Note: the PDK is modified. The flow below ran on ASAP7 with modified .lib files, in which the cells' delays, pin capacitances and power were randomly rescaled. The results are therefore not those of the original ASAP7. The other PDK files (.lef, .gds, wire RC) are unchanged.

[src/rtl/universal_shift_reg_if.sv]
// Bundle of the data/control signals of the universal shift register.
// The master drives operation select and data; the slave is the register itself.
interface universal_shift_reg_if #(
  parameter int WIDTH = 8,
  parameter int CNT_W = 4
);
  logic             en;
  logic [2:0]       mode;
  logic [WIDTH-1:0] d;
  logic             sin_r;
  logic             sin_l;
  logic [WIDTH-1:0] q;
  logic             sout_r;
  logic             sout_l;
  logic [CNT_W-1:0] cnt;
  logic             sat;

  modport master (
    output en, mode, d, sin_r, sin_l,
    input  q, sout_r, sout_l, cnt, sat
  );

  modport slave (
    input  en, mode, d, sin_r, sin_l,
    output q, sout_r, sout_l, cnt, sat
  );
endinterface

[src/rtl/universal_shift_reg.sv]
// Universal shift register: hold, shift, rotate, load and clear, with a
// saturating count of shifts since the last load/clear.
module universal_shift_reg #(
  parameter int WIDTH = 8,
  parameter int CNT_W = 4
) (
  input logic                  clk,
  input logic                  rst_n,
  universal_shift_reg_if.slave bus
);

  typedef enum logic [2:0] {
    OP_HOLD0 = 3'b000,
    OP_SHR   = 3'b001,
    OP_SHL   = 3'b010,
    OP_LOAD  = 3'b011,
    OP_ROR   = 3'b100,
    OP_ROL   = 3'b101,
    OP_CLR   = 3'b110,
    OP_HOLD7 = 3'b111
  } op_e;

  localparam logic [CNT_W-1:0] CNT_MAX = {CNT_W{1'b1}};

  // Counter sticks at all-ones instead of wrapping.
  function automatic logic [CNT_W-1:0] sat_inc(input logic [CNT_W-1:0] v);
    if (v == CNT_MAX) begin
      sat_inc = v;
    end else begin
      sat_inc = v + CNT_W'(1);
    end
  endfunction

  op_e              op_s;
  logic [WIDTH-1:0] shift_q;
  logic [WIDTH-1:0] shift_d;
  logic [CNT_W-1:0] cnt_q;
  logic [CNT_W-1:0] cnt_d;
  logic             sat_q;
  logic             sat_d;

  assign op_s = op_e'(bus.mode);

  // Next-state decode of register contents and shift counter.
  always_comb begin
    shift_d = shift_q;
    cnt_d   = cnt_q;
    if (bus.en) begin
      case (op_s)
        OP_SHR: begin
          shift_d = {bus.sin_r, shift_q[WIDTH-1:1]};
          cnt_d   = sat_inc(cnt_q);
        end
        OP_SHL: begin
          shift_d = {shift_q[WIDTH-2:0], bus.sin_l};
          cnt_d   = sat_inc(cnt_q);
        end
        OP_LOAD: begin
          shift_d = bus.d;
          cnt_d   = {CNT_W{1'b0}};
        end
        OP_ROR: begin
          shift_d = {shift_q[0], shift_q[WIDTH-1:1]};
          cnt_d   = sat_inc(cnt_q);
        end
        OP_ROL: begin
          shift_d = {shift_q[WIDTH-2:0], shift_q[WIDTH-1]};
          cnt_d   = sat_inc(cnt_q);
        end
        OP_CLR: begin
          shift_d = {WIDTH{1'b0}};
          cnt_d   = {CNT_W{1'b0}};
        end
        OP_HOLD0, OP_HOLD7: begin
          shift_d = shift_q;
          cnt_d   = cnt_q;
        end
        default: begin
          shift_d = shift_q;
          cnt_d   = cnt_q;
        end
      endcase
    end else begin
      shift_d = shift_q;
      cnt_d   = cnt_q;
    end
  end

  // sat is registered from the next count so it flips in the same cycle as cnt.
  assign sat_d = (cnt_d == CNT_MAX);

  // State registers with asynchronous clear.
  always_ff @(posedge clk or negedge rst_n) begin
    if (!rst_n) begin
      shift_q <= {WIDTH{1'b0}};
      cnt_q   <= {CNT_W{1'b0}};
      sat_q   <= 1'b0;
    end else begin
      shift_q <= shift_d;
      cnt_q   <= cnt_d;
      sat_q   <= sat_d;
    end
  end

  assign bus.q      = shift_q;
  assign bus.cnt    = cnt_q;
  assign bus.sat    = sat_q;
  assign bus.sout_r = shift_q[0];
  assign bus.sout_l = shift_q[WIDTH-1];

endmodule

[src/flat_wrapper.sv]
// flat-port wrapper written by rule: the top's interface ports become plain ports
module universal_shift_reg_flat 
#(
  parameter int WIDTH = 8,
  parameter int CNT_W = 4
)
  (clk, rst_n, bus_en, bus_mode, bus_d, bus_sin_r, bus_sin_l, bus_q, bus_sout_r, bus_sout_l, bus_cnt, bus_sat);
  universal_shift_reg_if #(.WIDTH(WIDTH), .CNT_W(CNT_W)) bus_i ();
  input logic clk;
  input logic rst_n;
  input wire logic [$bits(bus_i.en)-1:0] bus_en;
  input wire logic [$bits(bus_i.mode)-1:0] bus_mode;
  input wire logic [$bits(bus_i.d)-1:0] bus_d;
  input wire logic [$bits(bus_i.sin_r)-1:0] bus_sin_r;
  input wire logic [$bits(bus_i.sin_l)-1:0] bus_sin_l;
  output wire logic [$bits(bus_i.q)-1:0] bus_q;
  output wire logic [$bits(bus_i.sout_r)-1:0] bus_sout_r;
  output wire logic [$bits(bus_i.sout_l)-1:0] bus_sout_l;
  output wire logic [$bits(bus_i.cnt)-1:0] bus_cnt;
  output wire logic [$bits(bus_i.sat)-1:0] bus_sat;
  assign bus_i.en = bus_en;
  assign bus_i.mode = bus_mode;
  assign bus_i.d = bus_d;
  assign bus_i.sin_r = bus_sin_r;
  assign bus_i.sin_l = bus_sin_l;
  assign bus_q = bus_i.q;
  assign bus_sout_r = bus_i.sout_r;
  assign bus_sout_l = bus_i.sout_l;
  assign bus_cnt = bus_i.cnt;
  assign bus_sat = bus_i.sat;
  universal_shift_reg #(.WIDTH(WIDTH), .CNT_W(CNT_W)) u_core (.clk(clk), .rst_n(rst_n), .bus(bus_i));
endmodule
[config.mk]
export PLATFORM = asap7
export DESIGN_NAME = universal_shift_reg_flat
export DESIGN_NICKNAME = d
export VERILOG_FILES = /design/src/rtl/universal_shift_reg_if.sv /design/src/rtl/universal_shift_reg.sv /design/src/flat_wrapper.sv
export SDC_FILE = /design/constraint.sdc
export NUM_CORES = 1
export LEC_CHECK = 0
export BUFFER_PORTS_ARGS = -buffer_cell BUFx2_ASAP7_75t_R
export CORE_UTILIZATION = 53
export CORNER = TC
export CTS_CLUSTER_SIZE = 12
export DETAILED_ROUTE_END_ITERATION = 8
export PLACE_DENSITY = 0.79
export SLEW_MARGIN = 20
export SYNTH_ARGS = -nofsm -noshare
export SYNTH_HDL_FRONTEND = slang
export SYNTH_SLANG_ARGS = --single-unit
export TC_NLDM_LIB_FILES = /design/modified/asap7sc7p5t_AO_RVT_TT_nldm_211120.lib /design/modified/asap7sc7p5t_INVBUF_RVT_TT_nldm_220122.lib /design/modified/asap7sc7p5t_OA_RVT_TT_nldm_211120.lib /design/modified/asap7sc7p5t_SIMPLE_RVT_TT_nldm_211120.lib /design/modified/asap7sc7p5t_SEQ_RVT_TT_nldm_220123.lib
export TNS_END_PERCENT = 5
[constraint.sdc]
# times in ps, capacitances in fF
create_clock -name clk -period 290 [get_ports clk]
set_clock_uncertainty 20 [all_clocks]
set_input_delay 43.5 -clock clk [delete_from_list [all_inputs] [get_ports clk]]
set_output_delay 43.5 -clock clk [all_outputs]
set_load 1 [all_outputs]
[asap7_excerpts/config.mk]
# Some lines of asap7/config.mk
# A value set with ?= is a default, which the design's own settings replace.
export DONT_USE_CELLS          = *x1p*_ASAP7* *xp*_ASAP7*
export DONT_USE_CELLS          += SDF* ICG*
export IO_PLACER_H             ?= M4
export IO_PLACER_V             ?= M5
export PLACE_DENSITY ?= 0.60
export MIN_ROUTING_LAYER       ?= M2
export MIN_CLK_ROUTING_LAYER   ?= M4
export MAX_ROUTING_LAYER       ?= M7
[asap7_excerpts/tech.lef]
# Some lines of asap7/lef/asap7_tech_1x_201209.lef
LAYER M2
  TYPE ROUTING ;
  DIRECTION HORIZONTAL ;
  WIDTH 0.018 ;
  PITCH 0.045 0.036 ;
END M2
LAYER M3
  TYPE ROUTING ;
  DIRECTION VERTICAL ;
  PITCH 0.036 ;
  WIDTH 0.018 ;
END M3
LAYER M4
  TYPE ROUTING ;
  DIRECTION HORIZONTAL ;
  PITCH 0.048 ;
  WIDTH 0.024 ;
END M4
LAYER M5
  TYPE ROUTING ;
  DIRECTION VERTICAL ;
  PITCH 0.048 ;
  WIDTH 0.024 ;
END M5
LAYER M6
  TYPE ROUTING ;
  DIRECTION HORIZONTAL ;
  PITCH 0.064 ;
  WIDTH 0.032 ;
END M6
LAYER M7
  TYPE ROUTING ;
  DIRECTION VERTICAL ;
  PITCH 0.064 ;
  WIDTH 0.032 ;
  TYPE ROUTING ;
  DIRECTION VERTICAL ;
END M7
# Some lines of asap7/lef/asap7sc7p5t_28_R_1x_220121a.lef
SITE asap7sc7p5t
  CLASS CORE ;
  SIZE 0.054 BY 0.270 ;
END asap7sc7p5t
[asap7_excerpts/setRC.tcl]
# Some lines of asap7/setRC.tcl
# Resistance in kohm and capacitance in fF, per um of wire. Final timing uses extracted values instead.
set_layer_rc -layer M2 -resistance 4.62311E-02 -capacitance 1.84542E-01
set_layer_rc -layer M3 -resistance 3.63251E-02 -capacitance 1.53955E-01
set_layer_rc -layer M4 -resistance 2.03083E-02 -capacitance 1.89434E-01
set_layer_rc -layer M5 -resistance 1.93005E-02 -capacitance 1.71593E-01
set_layer_rc -layer M6 -resistance 1.18619E-02 -capacitance 1.76146E-01
set_layer_rc -layer M7 -resistance 1.25311E-02 -capacitance 1.47030E-01
set_wire_rc -signal -resistance 3.23151E-02 -capacitance 1.73323E-01
set_wire_rc -clock -resistance 5.13971E-02 -capacitance 1.44549E-01
[asap7_excerpts/modified/cells.lib]
/* modified .lib: these are not the original PDK's values */
/* Excerpt of the modified library that the flow read. It holds, for a selection of cell families,
   the type with the most total area after synthesis of run 1. Some cells of the worst setup path
   after synthesis of run 1 are included. Some of that path's arcs have their delay table, with only
   the index points near the path's slews and loads. Of an arc's conditions, only those that set its
   delay on the path are kept. Further tables are examples, with their first few index points only.
   All files have the units and conditions of the first. Other cells, attributes and tables are
   omitted. */
/* /design/modified/asap7sc7p5t_AO_RVT_TT_nldm_211120.lib (modified) */
library (asap7sc7p5t_AO_RVT_TT_nldm_211120) {
  delay_model : table_lookup;
  capacitive_load_unit (1,ff);
  leakage_power_unit : "1pW";
  time_unit : "1ps";
  voltage_unit : "1V";
  input_threshold_pct_fall : 50;
  input_threshold_pct_rise : 50;
  nom_voltage : 0.7;
  output_threshold_pct_fall : 50;
  output_threshold_pct_rise : 50;
  slew_lower_threshold_pct_fall : 10;
  slew_lower_threshold_pct_rise : 10;
  slew_upper_threshold_pct_fall : 90;
  slew_upper_threshold_pct_rise : 90;
  lu_table_template (delay_template_7x7_x1) {
    variable_1 : input_net_transition;
    variable_2 : total_output_net_capacitance;
  }
  power_lut_template (power_template_7x7_x1) {
    variable_1 : input_transition_time;
    variable_2 : total_output_net_capacitance;
  }
  cell (AO32x1_ASAP7_75t_R) {
    area : 0.11664;
    pin (Y) {
      direction : output;
      function : "(A1 * A2 * A3) + (B1 * B2)";
      timing () {
        related_pin : "B1";
        timing_sense : positive_unate;
        timing_type : combinational;
        when : "(A1 * A2 * !A3 * B2)";
        cell_fall (delay_template_7x7_x1) {
          index_1 ("20, 40, 80");
          index_2 ("0.72, 1.44");
          values ( \
            "32.463, 35.9005", \
            "38.9899, 42.4135", \
            "48.9623, 52.5583" \
          );
        }
      }
    }
    pin (A1) {
      direction : input;
      capacitance : 0.457183;
    }
    pin (A2) {
      direction : input;
      capacitance : 0.379354;
    }
    pin (A3) {
      direction : input;
      capacitance : 0.423448;
    }
    pin (B1) {
      direction : input;
      capacitance : 0.403176;
    }
    pin (B2) {
      direction : input;
      capacitance : 0.365031;
    }
  }
  cell (AOI21x1_ASAP7_75t_R) {
    area : 0.11664;
    pin (Y) {
      direction : output;
      function : "(!A1 * !B) + (!A2 * !B)";
      timing () {
        related_pin : "B";
        timing_sense : negative_unate;
        timing_type : combinational;
        when : "(A1 * !A2)";
        cell_rise (delay_template_7x7_x1) {
          index_1 ("10, 20");
          index_2 ("0.36, 0.72, 1.44");
          values ( \
            "10.3047, 11.7541, 14.7002", \
            "13.0771, 14.8806, 17.9231" \
          );
        }
      }
    }
    pin (A1) {
      direction : input;
      capacitance : 1.01239;
    }
    pin (A2) {
      direction : input;
      capacitance : 0.876593;
    }
    pin (B) {
      direction : input;
      capacitance : 1.03228;
    }
  }
  cell (AOI22x1_ASAP7_75t_R) {
    area : 0.1458;
    leakage_power () {
      value : 89.9344;
    }
    pin (Y) {
      direction : output;
      function : "(!A1 * !B1) + (!A1 * !B2) + (!A2 * !B1) + (!A2 * !B2)";
      internal_power () {
        related_pin : "B2";
        when : "(!A1 * !A2 * B1)";
        rise_power (power_template_7x7_x1) {
          index_1 ("5, 10, 20");
          index_2 ("0.72, 1.44");
          values ( \
            "0.535531, 0.540584", \
            "0.525226, 0.531479", \
            "0.51616, 0.521391" \
          );
        }
      }
    }
    pin (A1) {
      direction : input;
      capacitance : 0.974838;
    }
    pin (A2) {
      direction : input;
      capacitance : 1.09698;
    }
    pin (B1) {
      direction : input;
      capacitance : 0.889484;
    }
    pin (B2) {
      direction : input;
      capacitance : 1.02043;
    }
  }
}
/* /design/modified/asap7sc7p5t_INVBUF_RVT_TT_nldm_220122.lib (modified) */
library (asap7sc7p5t_INVBUF_RVT_TT_nldm_211120) {
  lu_table_template (delay_template_7x7_x1) {
    variable_1 : input_net_transition;
    variable_2 : total_output_net_capacitance;
  }
  cell (BUFx2_ASAP7_75t_R) {
    area : 0.0729;
    leakage_power () {
      value : 54.5704;
    }
    pin (Y) {
      direction : output;
      function : "A";
    }
    pin (A) {
      direction : input;
      capacitance : 0.518251;
    }
  }
  cell (BUFx6f_ASAP7_75t_R) {
    area : 0.1458;
    pin (Y) {
      direction : output;
      function : "A";
      timing () {
        related_pin : "A";
        timing_sense : positive_unate;
        timing_type : combinational;
        cell_fall (delay_template_7x7_x1) {
          index_1 ("5, 10");
          index_2 ("2.88, 5.76, 11.52");
          values ( \
            "15.5387, 17.7422, 21.4268", \
            "17.3321, 19.5375, 23.2295" \
          );
        }
      }
    }
    pin (A) {
      direction : input;
      capacitance : 1.16678;
    }
  }
  cell (INVx1_ASAP7_75t_R) {
    area : 0.04374;
    leakage_power () {
      value : 29.1605;
    }
    pin (Y) {
      direction : output;
      function : "!A";
      timing () {
        related_pin : "A";
        timing_sense : negative_unate;
        timing_type : combinational;
        cell_rise (delay_template_7x7_x1) {
          index_1 ("5, 10, 20");
          index_2 ("0.72, 1.44, 2.88");
          values ( \
            "5.73293, 8.16824, 12.9277", \
            "7.22047, 9.6412, 14.3697", \
            "9.62236, 12.6729, 17.5666" \
          );
        }
      }
    }
    pin (A) {
      direction : input;
      capacitance : 0.694319;
    }
  }
}
/* /design/modified/asap7sc7p5t_OA_RVT_TT_nldm_211120.lib (modified) */
library (asap7sc7p5t_OA_RVT_TT_nldm_211120) {
  lu_table_template (delay_template_7x7_x1) {
    variable_1 : input_net_transition;
    variable_2 : total_output_net_capacitance;
  }
  power_lut_template (power_template_7x7_x1) {
    variable_1 : input_transition_time;
    variable_2 : total_output_net_capacitance;
  }
  cell (OA21x2_ASAP7_75t_R) {
    area : 0.10206;
    leakage_power () {
      value : 74.6852;
    }
    pin (Y) {
      direction : output;
      function : "(A1 * B) + (A2 * B)";
      internal_power () {
        related_pin : "B";
        when : "(!A1 * A2)";
        rise_power (power_template_7x7_x1) {
          index_1 ("5, 10");
          index_2 ("1.44, 2.88, 5.76");
          values ( \
            "0.343264, 0.359852, 0.376682", \
            "0.335946, 0.352034, 0.369294" \
          );
        }
      }
    }
    pin (A1) {
      direction : input;
      capacitance : 0.454841;
    }
    pin (A2) {
      direction : input;
      capacitance : 0.479611;
    }
    pin (B) {
      direction : input;
      capacitance : 0.469576;
    }
  }
  cell (OA221x2_ASAP7_75t_R) {
    area : 0.23328;
    pin (Y) {
      direction : output;
      function : "(A1 * B1 * C) + (A1 * B2 * C) + (A2 * B1 * C) + (A2 * B2 * C)";
      timing () {
        related_pin : "A2";
        timing_sense : positive_unate;
        timing_type : combinational;
        when : "(!A1 * B1 * B2 * C)";
        cell_fall (delay_template_7x7_x1) {
          index_1 ("10, 20");
          index_2 ("1.44, 2.88");
          values ( \
            "38.5067, 42.4872", \
            "41.3774, 45.3594" \
          );
        }
      }
    }
    pin (A1) {
      direction : input;
      capacitance : 0.710164;
    }
    pin (A2) {
      direction : input;
      capacitance : 0.761048;
    }
    pin (B1) {
      direction : input;
      capacitance : 0.695027;
    }
    pin (B2) {
      direction : input;
      capacitance : 0.748295;
    }
    pin (C) {
      direction : input;
      capacitance : 0.736462;
    }
  }
}
/* /design/modified/asap7sc7p5t_SIMPLE_RVT_TT_nldm_211120.lib (modified) */
library (asap7sc7p5t_SIMPLE_RVT_TT_nldm_211120) {
  lu_table_template (delay_template_7x7_x1) {
    variable_1 : input_net_transition;
    variable_2 : total_output_net_capacitance;
  }
  cell (AND2x2_ASAP7_75t_R) {
    area : 0.08748;
    leakage_power () {
      value : 70.3994;
    }
    pin (Y) {
      direction : output;
      function : "(A * B)";
      timing () {
        related_pin : "A";
        timing_sense : positive_unate;
        timing_type : combinational;
        cell_rise (delay_template_7x7_x1) {
          index_1 ("5, 10");
          index_2 ("1.44, 2.88, 5.76");
          values ( \
            "18.0519, 21.3806, 27.164", \
            "19.1771, 22.4958, 28.3015" \
          );
        }
      }
    }
    pin (A) {
      direction : input;
      capacitance : 0.396327;
    }
    pin (B) {
      direction : input;
      capacitance : 0.431584;
    }
  }
  cell (NAND2x1_ASAP7_75t_R) {
    area : 0.08748;
    leakage_power () {
      value : 39.2313;
    }
    pin (Y) {
      direction : output;
      function : "(!A) + (!B)";
      timing () {
        related_pin : "A";
        timing_sense : negative_unate;
        timing_type : combinational;
        cell_rise (delay_template_7x7_x1) {
          index_1 ("5, 10");
          index_2 ("0.72, 1.44");
          values ( \
            "7.67905, 9.87256", \
            "8.94845, 11.214" \
          );
        }
      }
    }
    pin (A) {
      direction : input;
      capacitance : 0.861459;
    }
    pin (B) {
      direction : input;
      capacitance : 0.861588;
    }
  }
  cell (NOR3x2_ASAP7_75t_R) {
    area : 0.2916;
    leakage_power () {
      value : 78.6962;
    }
    pin (Y) {
      direction : output;
      function : "(!A * !B * !C)";
      timing () {
        related_pin : "A";
        timing_sense : negative_unate;
        timing_type : combinational;
        cell_rise (delay_template_7x7_x1) {
          index_1 ("5, 10");
          index_2 ("1.44, 2.88, 5.76");
          values ( \
            "8.54833, 11.2942, 16.5945", \
            "9.76885, 12.5002, 17.9336" \
          );
        }
      }
    }
    pin (A) {
      direction : input;
      capacitance : 2.79599;
    }
    pin (B) {
      direction : input;
      capacitance : 2.73435;
    }
    pin (C) {
      direction : input;
      capacitance : 2.52239;
    }
  }
  cell (OR3x1_ASAP7_75t_R) {
    area : 0.08748;
    leakage_power () {
      value : 54.3326;
    }
    pin (Y) {
      direction : output;
      function : "(A) + (B) + (C)";
      timing () {
        related_pin : "A";
        timing_sense : positive_unate;
        timing_type : combinational;
        cell_rise (delay_template_7x7_x1) {
          index_1 ("5, 10, 20");
          index_2 ("0.72, 1.44, 2.88");
          values ( \
            "9.84548, 12.1101, 16.4137", \
            "11.0855, 13.3458, 17.6563", \
            "13.213, 15.4788, 19.794" \
          );
        }
      }
    }
    pin (A) {
      direction : input;
      capacitance : 0.644745;
    }
    pin (B) {
      direction : input;
      capacitance : 0.602838;
    }
    pin (C) {
      direction : input;
      capacitance : 0.603149;
    }
  }
  cell (TIEHIx1_ASAP7_75t_R) {
    area : 0.04374;
    leakage_power () {
      value : 0.350733;
    }
    pin (H) {
      direction : output;
      function : "1";
    }
  }
  cell (XOR2x1_ASAP7_75t_R) {
    area : 0.17496;
    leakage_power () {
      value : 106.753;
    }
    pin (Y) {
      direction : output;
      function : "(A * !B) + (!A * B)";
      timing () {
        related_pin : "B";
        timing_sense : positive_unate;
        timing_type : combinational;
        when : "!A";
        cell_fall (delay_template_7x7_x1) {
          index_1 ("10, 20");
          index_2 ("1.44, 2.88");
          values ( \
            "32.3788, 36.5778", \
            "36.4542, 40.7036" \
          );
        }
      }
    }
    pin (A) {
      direction : input;
      capacitance : 1.27596;
    }
    pin (B) {
      direction : input;
      capacitance : 1.27897;
    }
  }
}
/* /design/modified/asap7sc7p5t_SEQ_RVT_TT_nldm_220123.lib (modified) */
library (asap7sc7p5t_SEQ_RVT_TT_nldm_220123) {
  lu_table_template (delay_template_7x7) {
    variable_1 : input_net_transition;
    variable_2 : total_output_net_capacitance;
  }
  power_lut_template (passive_power_template_7x1) {
    variable_1 : input_transition_time;
  }
  cell (DFFASRHQNx1_ASAP7_75t_R) {
    area : 0.37908;
    leakage_power () {
      value : 164.476;
    }
    pin (QN) {
      direction : output;
      function : "IQN";
      timing () {
        related_pin : "CLK";
        timing_sense : non_unate;
        timing_type : rising_edge;
        cell_rise (delay_template_7x7) {
          index_1 ("5, 10");
          index_2 ("0.72, 1.44, 2.88");
          values ( \
            "61.5432, 67.7671, 78.0019", \
            "63.6128, 69.8347, 80.0765" \
          );
        }
      }
    }
    pin (CLK) {
      direction : input;
      capacitance : 0.467528;
      internal_power () {
        when : "(!D * !RESETN * !SETN * !QN)";
        rise_power (passive_power_template_7x1) {
          index_1 ("5, 10");
          values ( \
            "0.328427, 0.324853" \
          );
        }
      }
    }
    pin (D) {
      direction : input;
      capacitance : 0.567296;
    }
    pin (RESETN) {
      direction : input;
      capacitance : 0.747188;
    }
    pin (SETN) {
      direction : input;
      capacitance : 1.09024;
    }
    ff (IQN,IQNN) {
      clear : "!SETN";
      clocked_on : "CLK";
      next_state : "!D";
      preset : "!RESETN";
    }
  }
}
(results with the modified .lib)
; ---- Word-level counts from Yosys, hierarchy flattened
; Index checks and enable logic that the tools add are counted.
[word_totals]
word_cells = 23
out_inout_bits = 15
ff_bits = 13
[classes]
reduce_logical = 5
bitwise = 1
mux = 4
eq_ne = 9
addsub = 1
[op_table]
columns = operator, count
row1 = $pmux W8 S6, 1
row2 = $eq A3 B3 Y1 const B, 4
row3 = $pmux W4 S3, 1
row4 = $eq A4 B4 Y1 const B, 2
row5 = $mux W4, 2
row6 = $eq A3 B2 Y1 const B, 2
row7 = $add A4 B1 Y4 const B, 1
row8 = $reduce_or A2 Y1, 2
row9 = $reduce_or A4 Y1, 1
row10 = $eq A3 B1 Y1 const B, 1
row11 = $logic_not A3 Y1, 1
row12 = $reduce_and A2 Y1, 1
row13 = $not A1 Y1, 1

; ---- Logic depth before layout (Yosys ltp)
; Gate-level depths: netlist of run 1.
[depth]
word_depth = 5
depth_mapped = 6
ltp_nobuf = 4

; ---- Worst setup path after synthesis of run 1
; No wires, ideal clock.
[synth_timing]
path_kind = input -> register
from = input bus_mode[0]
to = register u_core.shift_q[5], in the netlist u_core.bus.q[5]
path_stages = 5
arrival_ps = 175.1
path_slack_ps = 63.3
path_buffers = 1
required_time_ps = 238.4
path_cell_list = BUFx6f XOR2x1 AO32x1 OA221x2 AOI21x1
[synth_between]
elab_chain_len = 4
word_cells_on_any_way = 12
classes_between = eq/ne: 7 / mux: 1 / bitwise: 1 / reduce/logical: 3
[synth_lines]
columns = item, line
row1 = "start, declared", flat_wrapper.sv:12  ; input wire logic [$bits(bus_i.mode)-1:0] bus_mode;
row2 = $eq A3 B3 Y1 / $logic_not A3 Y1 (equally long branches), universal_shift_reg.sv:49  ; case (op_s)
row3 = $reduce_or A2 Y1, universal_shift_reg.sv:49
row4 = $not A1 Y1 (no source line), n/a
row5 = $reduce_and A2 Y1 (no source line), n/a
row6 = "end signal, assigned", universal_shift_reg.sv:95  ; shift_q <= {WIDTH{1'b0}};
row7 = "end signal, assigned", universal_shift_reg.sv:99  ; shift_q <= shift_d;
row8 = "end, declared", universal_shift_reg.sv:35  ; logic [WIDTH-1:0] shift_q;
; Several ways; a longest one is shown, not always the timed one.
; A chain may end at the register's enable or synchronous reset.

; ---- Final worst setup path of run 1
[layout_timing]
from = register u_core.cnt_q[0], in the netlist u_core.bus.cnt[0]
to = output bus_cnt[0]
[layout_rtl]
columns = item, line
row1 = "start, declared", universal_shift_reg.sv:37  ; logic [CNT_W-1:0] cnt_q;
row2 = "start signal, assigned", universal_shift_reg.sv:96  ; cnt_q <= {CNT_W{1'b0}};
row3 = "start signal, assigned", universal_shift_reg.sv:100  ; cnt_q <= cnt_d;
row4 = "end, declared", flat_wrapper.sv:19  ; output wire logic [$bits(bus_i.cnt)-1:0] bus_cnt;
; No word-level cell between the ends.

; ---- Use of the excerpt's cells after synthesis of run 1
[synth_cell_usage]
columns = cell, count, total_area_um2
row1 = DFFASRHQNx1, 13, 4.928
row2 = OA21x2, 10, 1.021
row3 = AOI22x1, 6, 0.875
row4 = INVx1, 20, 0.875
row5 = NAND2x1, 9, 0.787
row6 = AOI21x1, 6, 0.700
row7 = AND2x2, 5, 0.437
row8 = OR3x1, 5, 0.437
row9 = BUFx2, 5, 0.364
row10 = NOR3x2, 1, 0.292
row11 = OA221x2, 1, 0.233
row12 = XOR2x1, 1, 0.175
row13 = BUFx6f, 1, 0.146
row14 = AO32x1, 1, 0.117
row15 = TIEHIx1, 1, 0.044
row16 = types not in the excerpt (15), 25, 2.960
row17 = total, 110, 14.390

; ---- Cell delays on the worst setup path before layout of run 1
; No wires, ideal clock.
[synth_path_start]
path_kind = input -> register
input_arrival_ps = 43.5
[synth_path_arcs]
columns = cell, arc, edge_in_out, input_transition_ps, fanout, load_cap_fF, cell_delay_ps, out_arrival_ps
row1 = BUFx6f, A to Y, fall to fall, 0.0, 7, 5.47, 15.7, 59.2
row2 = XOR2x1, B to Y, fall to fall, 10.7, 4, 1.60, 33.1, 92.3
row3 = AO32x1, B1 to Y, fall to fall, 20.7, 1, 0.75, 32.8, 125.2
row4 = OA221x2, A2 to Y, fall to fall, 12.4, 1, 1.03, 38.1, 163.2
row5 = AOI21x1, B to Y, fall to rise, 12.6, 1, 0.57, 11.9, 175.1
[synth_capture]
arrival_ps = 175.1
required_time_ps = 238.4
path_slack_ps = 63.3

(results with the modified .lib)
==> reports/results.tsv, run 1 <==
stage	metric	value	unit
route	drt-wirelength-per-cell	1.38	um
floorplan	row_count	19	
grt	grt_pass1_wl	462	um
floorplan	io_pins	31	
clock_network	clk_pin_slew	23	ps
logic_synthesis	synth_area_per_cell	0.131	sq um
logic_synthesis	netlist_area	14.4	sq um
setup_path	cp_top_family	flip-flops	
sta	whs	4.16	ps
route	drc_errors	0	
setup_path	arrival	191	ps
setup_path	required	227	ps
place	place_congestion	0.516	
sta	fin_crit_sh	87.8	%
power	peakVddDrop	5610	uV
place	port_buffers	30	
power	finalPower	0.184	mW
clock_network	cts_root_buf	BUFx2	
logic_synthesis	ys_seq_area_share	34.2	%
route	wirelength	263	um
logic_synthesis	ys_ff_latch	13	
setup_path	cp_max_fo	7	
min_path	hold_path_class	in2async	
run	maxCapViolations	0	
clock_network	cts_tree	built	
route	via_count	1091	
floorplan	die_area	52.0	sq um
floorplan	die_width	7.21	um
final_layout	area_growth	26.0	%
logic_synthesis	async_flop_share	100	%
route	ant_nets	0	
run_status	outcome	finished clean	
setup_path	crit_path_end_kind	output port	
clock_network	cts_setup_buffers	0	
route	drt_iter0_drc	27	
logic_synthesis	ys.flop_type	DFFASRHQNx1	
sta	post-route-min-period	255	ps
final_layout	n_antenna_cell	0	
logic_synthesis	synth_warnings	1	
logic_synthesis	synthCells	110	
sta	fmax	3930	MHz
power	power_density	10200	mW/mm^2
logic_synthesis	synth_cell_type_count	30	
setup_path	worstPathCellList	INVx1 -> BUFx2	
final_layout	layout.nets	169	
final_layout	drive_above_1_share	42.8	%
place	dpl.hpwl	220	um
sta	relSlewSlack	73.0	%
clock_network	clkLatencyLatePin	40	ps
floorplan	fp.dieH	7.21	um
grt	overflow	0	
power	leakagePower	5.56	nW
sta	tightest_slew	86.3	ps
setup_path	critPathKind	reg2out	
floorplan	core-area	26.6	sq um
grt	grt_pass1_vias	1075	
route	first_pass_iters	4	
route	drt-vias-per-instance	5.74	
setup_path	slowest_delay	107	ps
setup_path	critPathSlowestCell	DFFASRHQNx1	
clock_network	cts_buffers	3	
sta	rsz0062_at_grt	no	
grt	grt_max_degree	14	
clock_network	clock_path_buffers	2	
sta	setup_viol	0	
floorplan	start_util	54.1	%
sta	finalSetupTns	0	ps
setup_path	worst-path-buf-inv	2	
setup_path	cp-start-kind	flop	
grt	grtUsageTotal	6.93	%
clock_network	h-tree-depth	1	
sta	hold_viol	0	
clock_network	cts_sinks	13	
sta	finalMaxSlewViolations	0	
[Yosys cell counts, types with 2 or more instances]
| library cell | number | area [sq um] |
|---|---|---|
| BUFx2 | 5 | 0.365 |
| OR2x2 | 2 | 0.175 |
| OA222x2 | 2 | 0.350 |
| BUFx3 | 2 | 0.175 |
| AO21x1 | 2 | 0.175 |
| INVx1 | 20 | 0.875 |
| NAND2x1 | 9 | 0.787 |
| OR4x1 | 4 | 0.408 |
| AND3x1 | 2 | 0.175 |
| AO221x2 | 3 | 0.481 |
| OA21x2 | 10 | 1.02 |
| AOI22x1 | 6 | 0.875 |
| AND2x2 | 5 | 0.437 |
| AOI21x1 | 6 | 0.700 |
| DFFASRHQNx1 | 13 | 4.93 |
| OR3x1 | 5 | 0.437 |
[logic make-up (layout without fill, tap and decap cells)]
logic type             Yosys count  after routing  synth area share (%)
AO/OA/AOI/OAI                   34             34                  30.3
AND/OR/NAND/NOR                 32             32                  22.0
buffers and inverters           28             58                  10.8
flip-flops                      13             13                  34.2
XOR/XNOR                         2              2                  2.33
other                            1             13                 0.304
[power breakdown]
part / internal (mW) / switching [mW]
Combinational: 0.0460 / 0.0277
Clock: 0.0157 / 0.0168
Sequential: 0.0655 / 0.0127
[state kept, by name, summed over array words and instances, names as in the netlist]
register        count
u_core.bus.cnt      4
u_core.bus.sat      1
u_core.bus.q        8
[cell type report]
cell class,count,area (sq um)
fillers,164,8.46
multi-input cells,68,7.86
flip-flops and latches,13,4.93
repair buffers,34,2.51
well taps,38,1.11
inverters,20,0.875
tie cells,13,0.569
clock buffers,4,0.292
[metal layers]
layer  routed length [um]  track usage, %  vias up  part of all wire (%)
M1                      -               -      447                     -
M2                    100            15.4      568                    38
M3                    123            12.8       62                    47
M4                     28            2.54       14                    11
M5                     11            3.60        0                   4.2
M6                      0               0        0                     0
M7                      0               0        -                     0
[through the flow]
stage          cell area [sq um]  utilization, %  instances  setup WS, ps
6_report                    18.1            68.2        190          35.4
3_5_place_dp                17.7            66.6        184          29.7
4_1_cts                     18.1            68.2        190          36.3
2_1_floorplan               14.9               -        122          63.3
3_3_place_gp                17.7            66.6        184          32.8
5_1_grt                     18.1            68.2        190          29.8
[worst reg2reg max path: stages, from the launching register on]
cell and delay [ps]:
DFFASRHQNx1 90, AO32x1 44, OA221x2 40, AOI21x1 13
[layout by cell type, fill, tap and decap left out]
cell type / synthesis / layout
INVx1: 20 / 20
OR2x2: 2 / 2
OR3x1: 5 / 5
OAI21x1: 1 / 1
OA222x2: 2 / 2
AO221x2: 3 / 3
AOI22x1: 6 / 6
TIEHIx1: 1 / 13
XOR2x2: 1 / 1
AO21x1: 2 / 2
BUFx3: 2 / 2
OA221x2: 1 / 1
OR4x1: 4 / 4
OAI22x1: 1 / 1
NAND2x1: 9 / 9
AOI21x1: 6 / 6
AND3x2: 1 / 1
BUFx2: 5 / 36
OA22x2: 1 / 1
DFFASRHQNx1: 13 / 13
XOR2x1: 1 / 1
AND4x1: 1 / 1
OA21x2: 10 / 10
AO32x1: 1 / 1
NOR3x1: 1 / 1
AND2x2: 5 / 5
NOR3x2: 1 / 1
AND3x1: 2 / 2
NOR2x1: 1 / 1
[final timing paths]
| kind | cells past startpoint | startpoint | slack (ps) | to |
|---|---|---|---|---|
| min reg2reg | 1 | u_core.bus.q[3] | 54 | u_core.bus.q[3] |
| max in group asynchronous | 3 | rst_n | 224 | u_core.bus.cnt[1] |
| max reg2reg | 3 | u_core.bus.q[4] | 65 | u_core.bus.q[5] |
| min in group clk | 3 | bus_en | 7 | u_core.bus.q[5] |
| min | 3 | rst_n | 4 | u_core.bus.q[5] |
| max | 2 | u_core.bus.cnt[0] | 35 | bus_cnt[0] |
[repair_timing]
item | in CTS | in global routing
hold buffers | 2 | 0
resized for setup | 0 | 0
hold endpoints to repair | 13 | 0
(Power assumes the default switching activity.)
==> inputs of run 2 (changes only) <==
Settings changed: CELL_PAD_IN_SITES_DETAIL_PLACEMENT from default to 0, CELL_PAD_IN_SITES_GLOBAL_PLACEMENT from default to 2, CORE_UTILIZATION 53 to 33, PLACE_DENSITY 0.79 to 0.78.
(results with the modified .lib)
==> reports/results.tsv, run 2 (synthesis gave the netlist of run 1 again) <==
stage	metric	value	unit	change
final_layout	post-route-util	43.5	%	was 68.2%
run	maxCapViolations	0		unchanged
clock_network	h-tree-depth	1		unchanged
power	clkPwrFrac	18.1	%	was 17.6%
sta	rsz0062_at_grt	no		unchanged
setup_path	slowest_delay	107	ps	about the same
clock_network	cts_tree	built		unchanged
route	drt_iter0_drc	14		was 27
floorplan	die_width	8.60	um	was 7.21 um
floorplan	row_count	24		was 19
setup_path	arrival	191	ps	about the same
route	drt-wirelength-per-cell	1.49	um	was 1.38 um
setup_path	cp_max_fo	7		unchanged
floorplan	die_area	74.0	sq um	was 52.0 sq um
sta	relSlewSlack	73.1	%	was 73.0%
final_layout	area_growth	28.1	%	was 26.0%
floorplan	fp.dieH	8.60	um	was 7.21 um
sta	setup_viol	0		unchanged
route	via_count	1155		was 1091
setup_path	cp-start-kind	flop		unchanged
place	port_buffers	30		unchanged
setup_path	critPathKind	reg2out		unchanged
sta	finalMaxSlewViolations	0		unchanged
route	wirelength	297	um	was 263 um
floorplan	start_util	34.0	%	was 54.1%
floorplan	io_pins	31		unchanged
min_path	hold_path_class	in2async		unchanged
power	power_density	10100	mW/mm^2	was 10200 mW/mm^2
route	drt-vias-per-instance	5.78		was 5.74
power	switching_power	0.0587	mW	was 0.0572 mW
clock_network	cts_buffers	3		unchanged
final_layout	n_antenna_cell	0		unchanged
sta	hold_viol	0		unchanged
clock_network	clkLatencyLatePin	41	ps	was 40 ps
power	leakagePower	5.56	nW	unchanged
sta	post-route-min-period	254	ps	was 255 ps
sta	fmax	3940	MHz	was 3930 MHz
clock_network	cts_sinks	13		unchanged
final_layout	layout.nets	169		unchanged
place	dpl.hpwl	241	um	was 220 um
clock_network	clock_path_buffers	2		unchanged
clock_network	clk_pin_slew	25	ps	was 23 ps
grt	overflow	0		unchanged
setup_path	worst-path-buf-inv	2		unchanged
clock_network	cts_root_buf	BUFx2		unchanged
grt	grt_max_degree	14		unchanged
sta	tightest_slew	86.0	ps	was 86.3 ps
place	placed_area	18.0	sq um	was 17.7 sq um
clock_network	cts_setup_buffers	0		unchanged
route	first_pass_iters	2		was 4
run_status	outcome	finished clean		unchanged
final_layout	largest_register_ffs	8		unchanged
setup_path	crit_path_end_kind	output port		unchanged
power	combPwrFrac	39.8	%	was 39.9%
sta	fin_crit_sh	87.6	%	was 87.8%
place	place_congestion	0.482		was 0.516
final_layout	drive_above_1_share	42.8	%	unchanged
power	power_switching_share	31.6	%	was 31.0%
route	drc_errors	0		unchanged
floorplan	core-area	42.3	sq um	was 26.6 sq um
power	p_seq_share	42.2	%	was 42.4%
setup_path	critPathSlowestCell	DFFASRHQNx1		unchanged
sta	finalSetupTns	0	ps	unchanged
setup_path	required	227	ps	about the same
final_layout	layout_common_cells	BUFx2 (36), INVx1 (20), DFFASRHQNx1 (13), TIEHIx1 (13), OA21x2 (10)		unchanged
grt	grt_pass1_vias	1145		was 1075
setup_path	cp_top_family	flip-flops		unchanged
final_layout	final_common_cell	BUFx2		unchanged
grt	grt_pass1_wl	491	um	was 462 um
setup_path	worstPathCellList	INVx1 -> BUFx2		unchanged
final_layout	design_area	18.4	sq um	was 18.1 sq um
power	internal_power	0.127	mW	about the same
power	peakVddDrop	1650	uV	was 5610 uV
route	ant_nets	0		unchanged
grt	grtUsageTotal	5.10	%	was 6.93%
[run 2: power groups by stage]
stage | Combinational, mW | Sequential, mW | Clock (mW)
finish | 0.0739 | 0.0784 | 0.0336
CTS | 0.0747 | 0.0784 | 0.0339
detailed placement | 0.0741 | 0.0800 | 0
floorplan | 0.0591 | 0.0758 | 0
global route | 0.0778 | 0.0792 | 0.0352
global placement | 0.0736 | 0.0800 | 0
[run 2: path summary, 6_finish.rpt]
kind / startpoint / slack [ps] / cells after the start / end
worst max register to register: u_core.bus.q[4] / 67 / 3 / u_core.bus.q[5]
min in group clk: bus_en / 4 / 3 / u_core.bus.q[5]
max in group asynchronous: rst_n / 225 / 3 / u_core.bus.cnt[2]
worst max-delay path: u_core.bus.cnt[0] / 36 / 2 / bus_cnt[0]
worst min register to register: u_core.bus.q[3] / 53 / 1 / u_core.bus.q[3]
worst min-delay path: rst_n / 3 / 3 / u_core.bus.q[2]
[run 2: repair_timing]
| action | in CTS | in global routing |
|---|---|---|
| hold buffers | 2 | 0 |
| endpoints found under the hold margin | 13 | 0 |
| gates resized for setup | 0 | 0 |
[run 2: final cells by class]
| type | count | area (sq um) |
|---|---|---|
| Fill cell | 244 | 23.9 |
| Multi-Input combinational cell | 68 | 7.86 |
| Sequential cell | 13 | 4.93 |
| Timing Repair Buffer | 34 | 2.51 |
| Tap cell | 48 | 1.40 |
| Inverter | 20 | 0.875 |
| Tie cell | 13 | 0.569 |
| Clock buffer | 4 | 0.292 |
[run 2: tightest hold or removal path: stages]
cell and delay, ps:
BUFx2 13, BUFx2 15, BUFx2 35
[run 2: metal layers]
layer,wire (um),vias up,share of wire [%],global-route usage (%)
M5,19,0,6.4,2.99
M7,0,-,0,0
M1,-,448,-,-
M4,22,21,7.4,1.59
M3,138,57,46,9.66
M2,117,629,39,10.7
M6,0,0,0,0
[run 2: metrics by stage]
step / instances / worst slack (ps) / power (mW) / hold WS [ps]
floorplan: 122 / 63.3 / 0.135 / -1.90
global placement: 194 / 37.0 / 0.154 / 24.8
detailed placement: 194 / 33.4 / 0.154 / 25.2
CTS: 200 / 36.4 / 0.187 / 4.10
global route: 200 / 31.2 / 0.192 / 4.12
finish: 200 / 36.0 / 0.186 / 3.11
==> inputs of run 3 (changes only) <==
Settings changed: PLACE_DENSITY 0.78 to default, PLACE_DENSITY_LB_ADDON from default to 0.05.
(results with the modified .lib)
==> reports/results.tsv, run 3 (synthesis gave the netlist of run 1 again) <==
stage	metric	value	unit	change
grt	grt_max_degree	14		unchanged
setup_path	cp-start-kind	flop		unchanged
route	wirelength	301	um	was 297 um
place	placed_area	18.0	sq um	unchanged
setup_path	rrSetupSlack	69	ps	was 67 ps
route	drt-wirelength-per-cell	1.51	um	was 1.49 um
power	switching_power	0.0589	mW	was 0.0587 mW
setup_path	critPathKind	reg2out		unchanged
run	maxCapViolations	0		unchanged
clock_network	cts_buffers	3		unchanged
route	via_count	1126		was 1155
power	leakagePower	5.56	nW	unchanged
clock_network	cts_resized	0		unchanged
setup_path	reg2reg_depth	3		unchanged
setup_path	slowest_delay	107	ps	about the same
sta	fin_crit_sh	87.9	%	was 87.6%
sta	whs	1.28	ps	was 3.11 ps
route	drt-m2-wl	132	um	was 117 um
floorplan	fp.dieH	8.60	um	unchanged
sta	setup_viol	0		unchanged
route	ant_nets	0		unchanged
route	dr_wl_m4	26	um	was 22 um
power	clkPwrFrac	18.0	%	was 18.1%
power	peakVddDrop	1670	uV	was 1650 uV
final_layout	multi_input_area	7.86	sq um	unchanged
place	port_buffers	30		unchanged
power	combPwrFrac	39.8	%	about the same
route	wl_m3	127	um	was 138 um
clock_network	cts_setup_buffers	0		unchanged
floorplan	die_area	74.0	sq um	unchanged
setup_path	required	227	ps	about the same
route	drc_errors	0		unchanged
clock_network	cts_root_buf	BUFx2		unchanged
final_layout	layout_common_cells	BUFx2 (36), INVx1 (20), DFFASRHQNx1 (13), TIEHIx1 (13), OA21x2 (10)		unchanged
final_layout	largest_register_ffs	8		unchanged
sta	post-route-min-period	255	ps	was 254 ps
final_layout	n_antenna_cell	0		unchanged
sta	hold_viol	0		unchanged
clock_network	h-tree-depth	1		unchanged
final_layout	drive_above_1_share	42.8	%	unchanged
final_layout	post-route-util	43.5	%	unchanged
final_layout	nFillCells	239		was 244
setup_path	r2r-end	u_core.bus.q[5]		unchanged
grt	grtUsageTotal	5.15	%	was 5.10%
clock_network	clkLatencyLatePin	41	ps	about the same
final_layout	design_area	18.4	sq um	unchanged
grt	grt_pass1_wl	490	um	was 491 um
power	p_seq_share	42.2	%	about the same
power	power_density	10100	mW/mm^2	about the same
clock_network	clk_pin_slew	26	ps	was 25 ps
route	drt-vias-per-instance	5.63		was 5.78
floorplan	die_width	8.60	um	unchanged
route	drt_iter0_drc	12		was 14
final_layout	area_growth	28.1	%	unchanged
final_layout	seq_area	4.93	sq um	unchanged
setup_path	rr_startpoint	u_core.bus.q[4]		unchanged
final_layout	layout.nets	169		unchanged
clock_network	cts.hold.buffers_added	2		unchanged
sta	finalSetupTns	0	ps	unchanged
sta	fmax	3920	MHz	was 3940 MHz
power	power_switching_share	31.7	%	was 31.6%
setup_path	arrival	191	ps	about the same
final_layout	final_common_cell	BUFx2		unchanged
floorplan	core-area	42.3	sq um	unchanged
setup_path	crit_path_end_kind	output port		unchanged
sta	tightest_slew	83.8	ps	was 86.0 ps
clock_network	clock_path_buffers	2		unchanged
setup_path	cp_max_fo	7		unchanged
min_path	hold_path_class	in2async		unchanged
floorplan	start_util	34.0	%	unchanged
place	place_congestion	0.482		about the same
setup_path	worstPathCellList	INVx1 -> BUFx2		unchanged
power	internal_power	0.127	mW	about the same
clock_network	cts_sinks	13		unchanged
clock_network	cts_tree	built		unchanged
grt	overflow	0		unchanged
setup_path	endpoint	bus_cnt[0]		unchanged
sta	finalMaxSlewViolations	0		unchanged
sta	rsz0062_at_grt	no		unchanged
route	first_pass_iters	2		unchanged
floorplan	row_count	24		unchanged
floorplan	io_pins	31		unchanged
setup_path	critPathSlowestCell	DFFASRHQNx1		unchanged
grt	grt_pass1_vias	1064		was 1145
place	dpl.hpwl	244	um	was 241 um
sta	relSlewSlack	73.8	%	was 73.1%
setup_path	crit_start	u_core.bus.cnt[0]		unchanged
run_status	outcome	finished clean		unchanged
==> run 3: cell counts in the layout (fill, tap and decap cells not counted) <==
No cell type changed its count.
==> run 3: power by group through the flow <==
stage | registers [mW] | clock network (mW) | logic, mW
after floorplan | 0.0758 | 0 | 0.0591
after global placement | 0.0801 | 0 | 0.0738
after detailed placement | 0.0803 | 0 | 0.0740
after CTS | 0.0786 | 0.0343 | 0.0746
after global routing | 0.0796 | 0.0358 | 0.0775
final | 0.0785 | 0.0336 | 0.0740
==> run 3: routing by layer <==
layer	global-route usage (%)	part of all wire, %
M7	0	0
M6	0	0
M5	2.30	4.7
M4	2.58	8.6
M3	8.40	42
M2	12.1	44
==> run 3: per-stage QoR <==
stage                     total power, mW  setup WS (ps)  instances
final                               0.186           35.2        200
after global routing                0.193           28.5        200
after CTS                           0.188           35.4        200
after detailed placement            0.154           31.2        194
after global placement              0.154           32.5        194
after floorplan                     0.135           63.3        122
==> run 3: how the worst min path moves through the flow <==
stage / from / end / cells after the start
floorplan: rst_n / u_core.bus.cnt[0] / 0
global placement: rst_n / u_core.bus.cnt[1] / 1
detailed placement: rst_n / u_core.bus.cnt[1] / 1
CTS: rst_n / u_core.bus.cnt[1] / 3
global route: rst_n / u_core.bus.cnt[1] / 3
finish: rst_n / u_core.bus.cnt[1] / 3
==> run 3: critical path, delay by kind of cell, from the launching register on <==
family	cells	cell delay, ps
buf+inv	2	42
flops	1	107
==> run 3: cell type report <==
cell class,instances,area share (%)
Sequential cell,13,26.7
Tie cell,13,3.09
Inverter,20,4.75
Multi-Input combinational cell,68,42.6
Clock buffer,4,1.58
Timing Repair Buffer,34,13.6
Tap cell,48,7.59
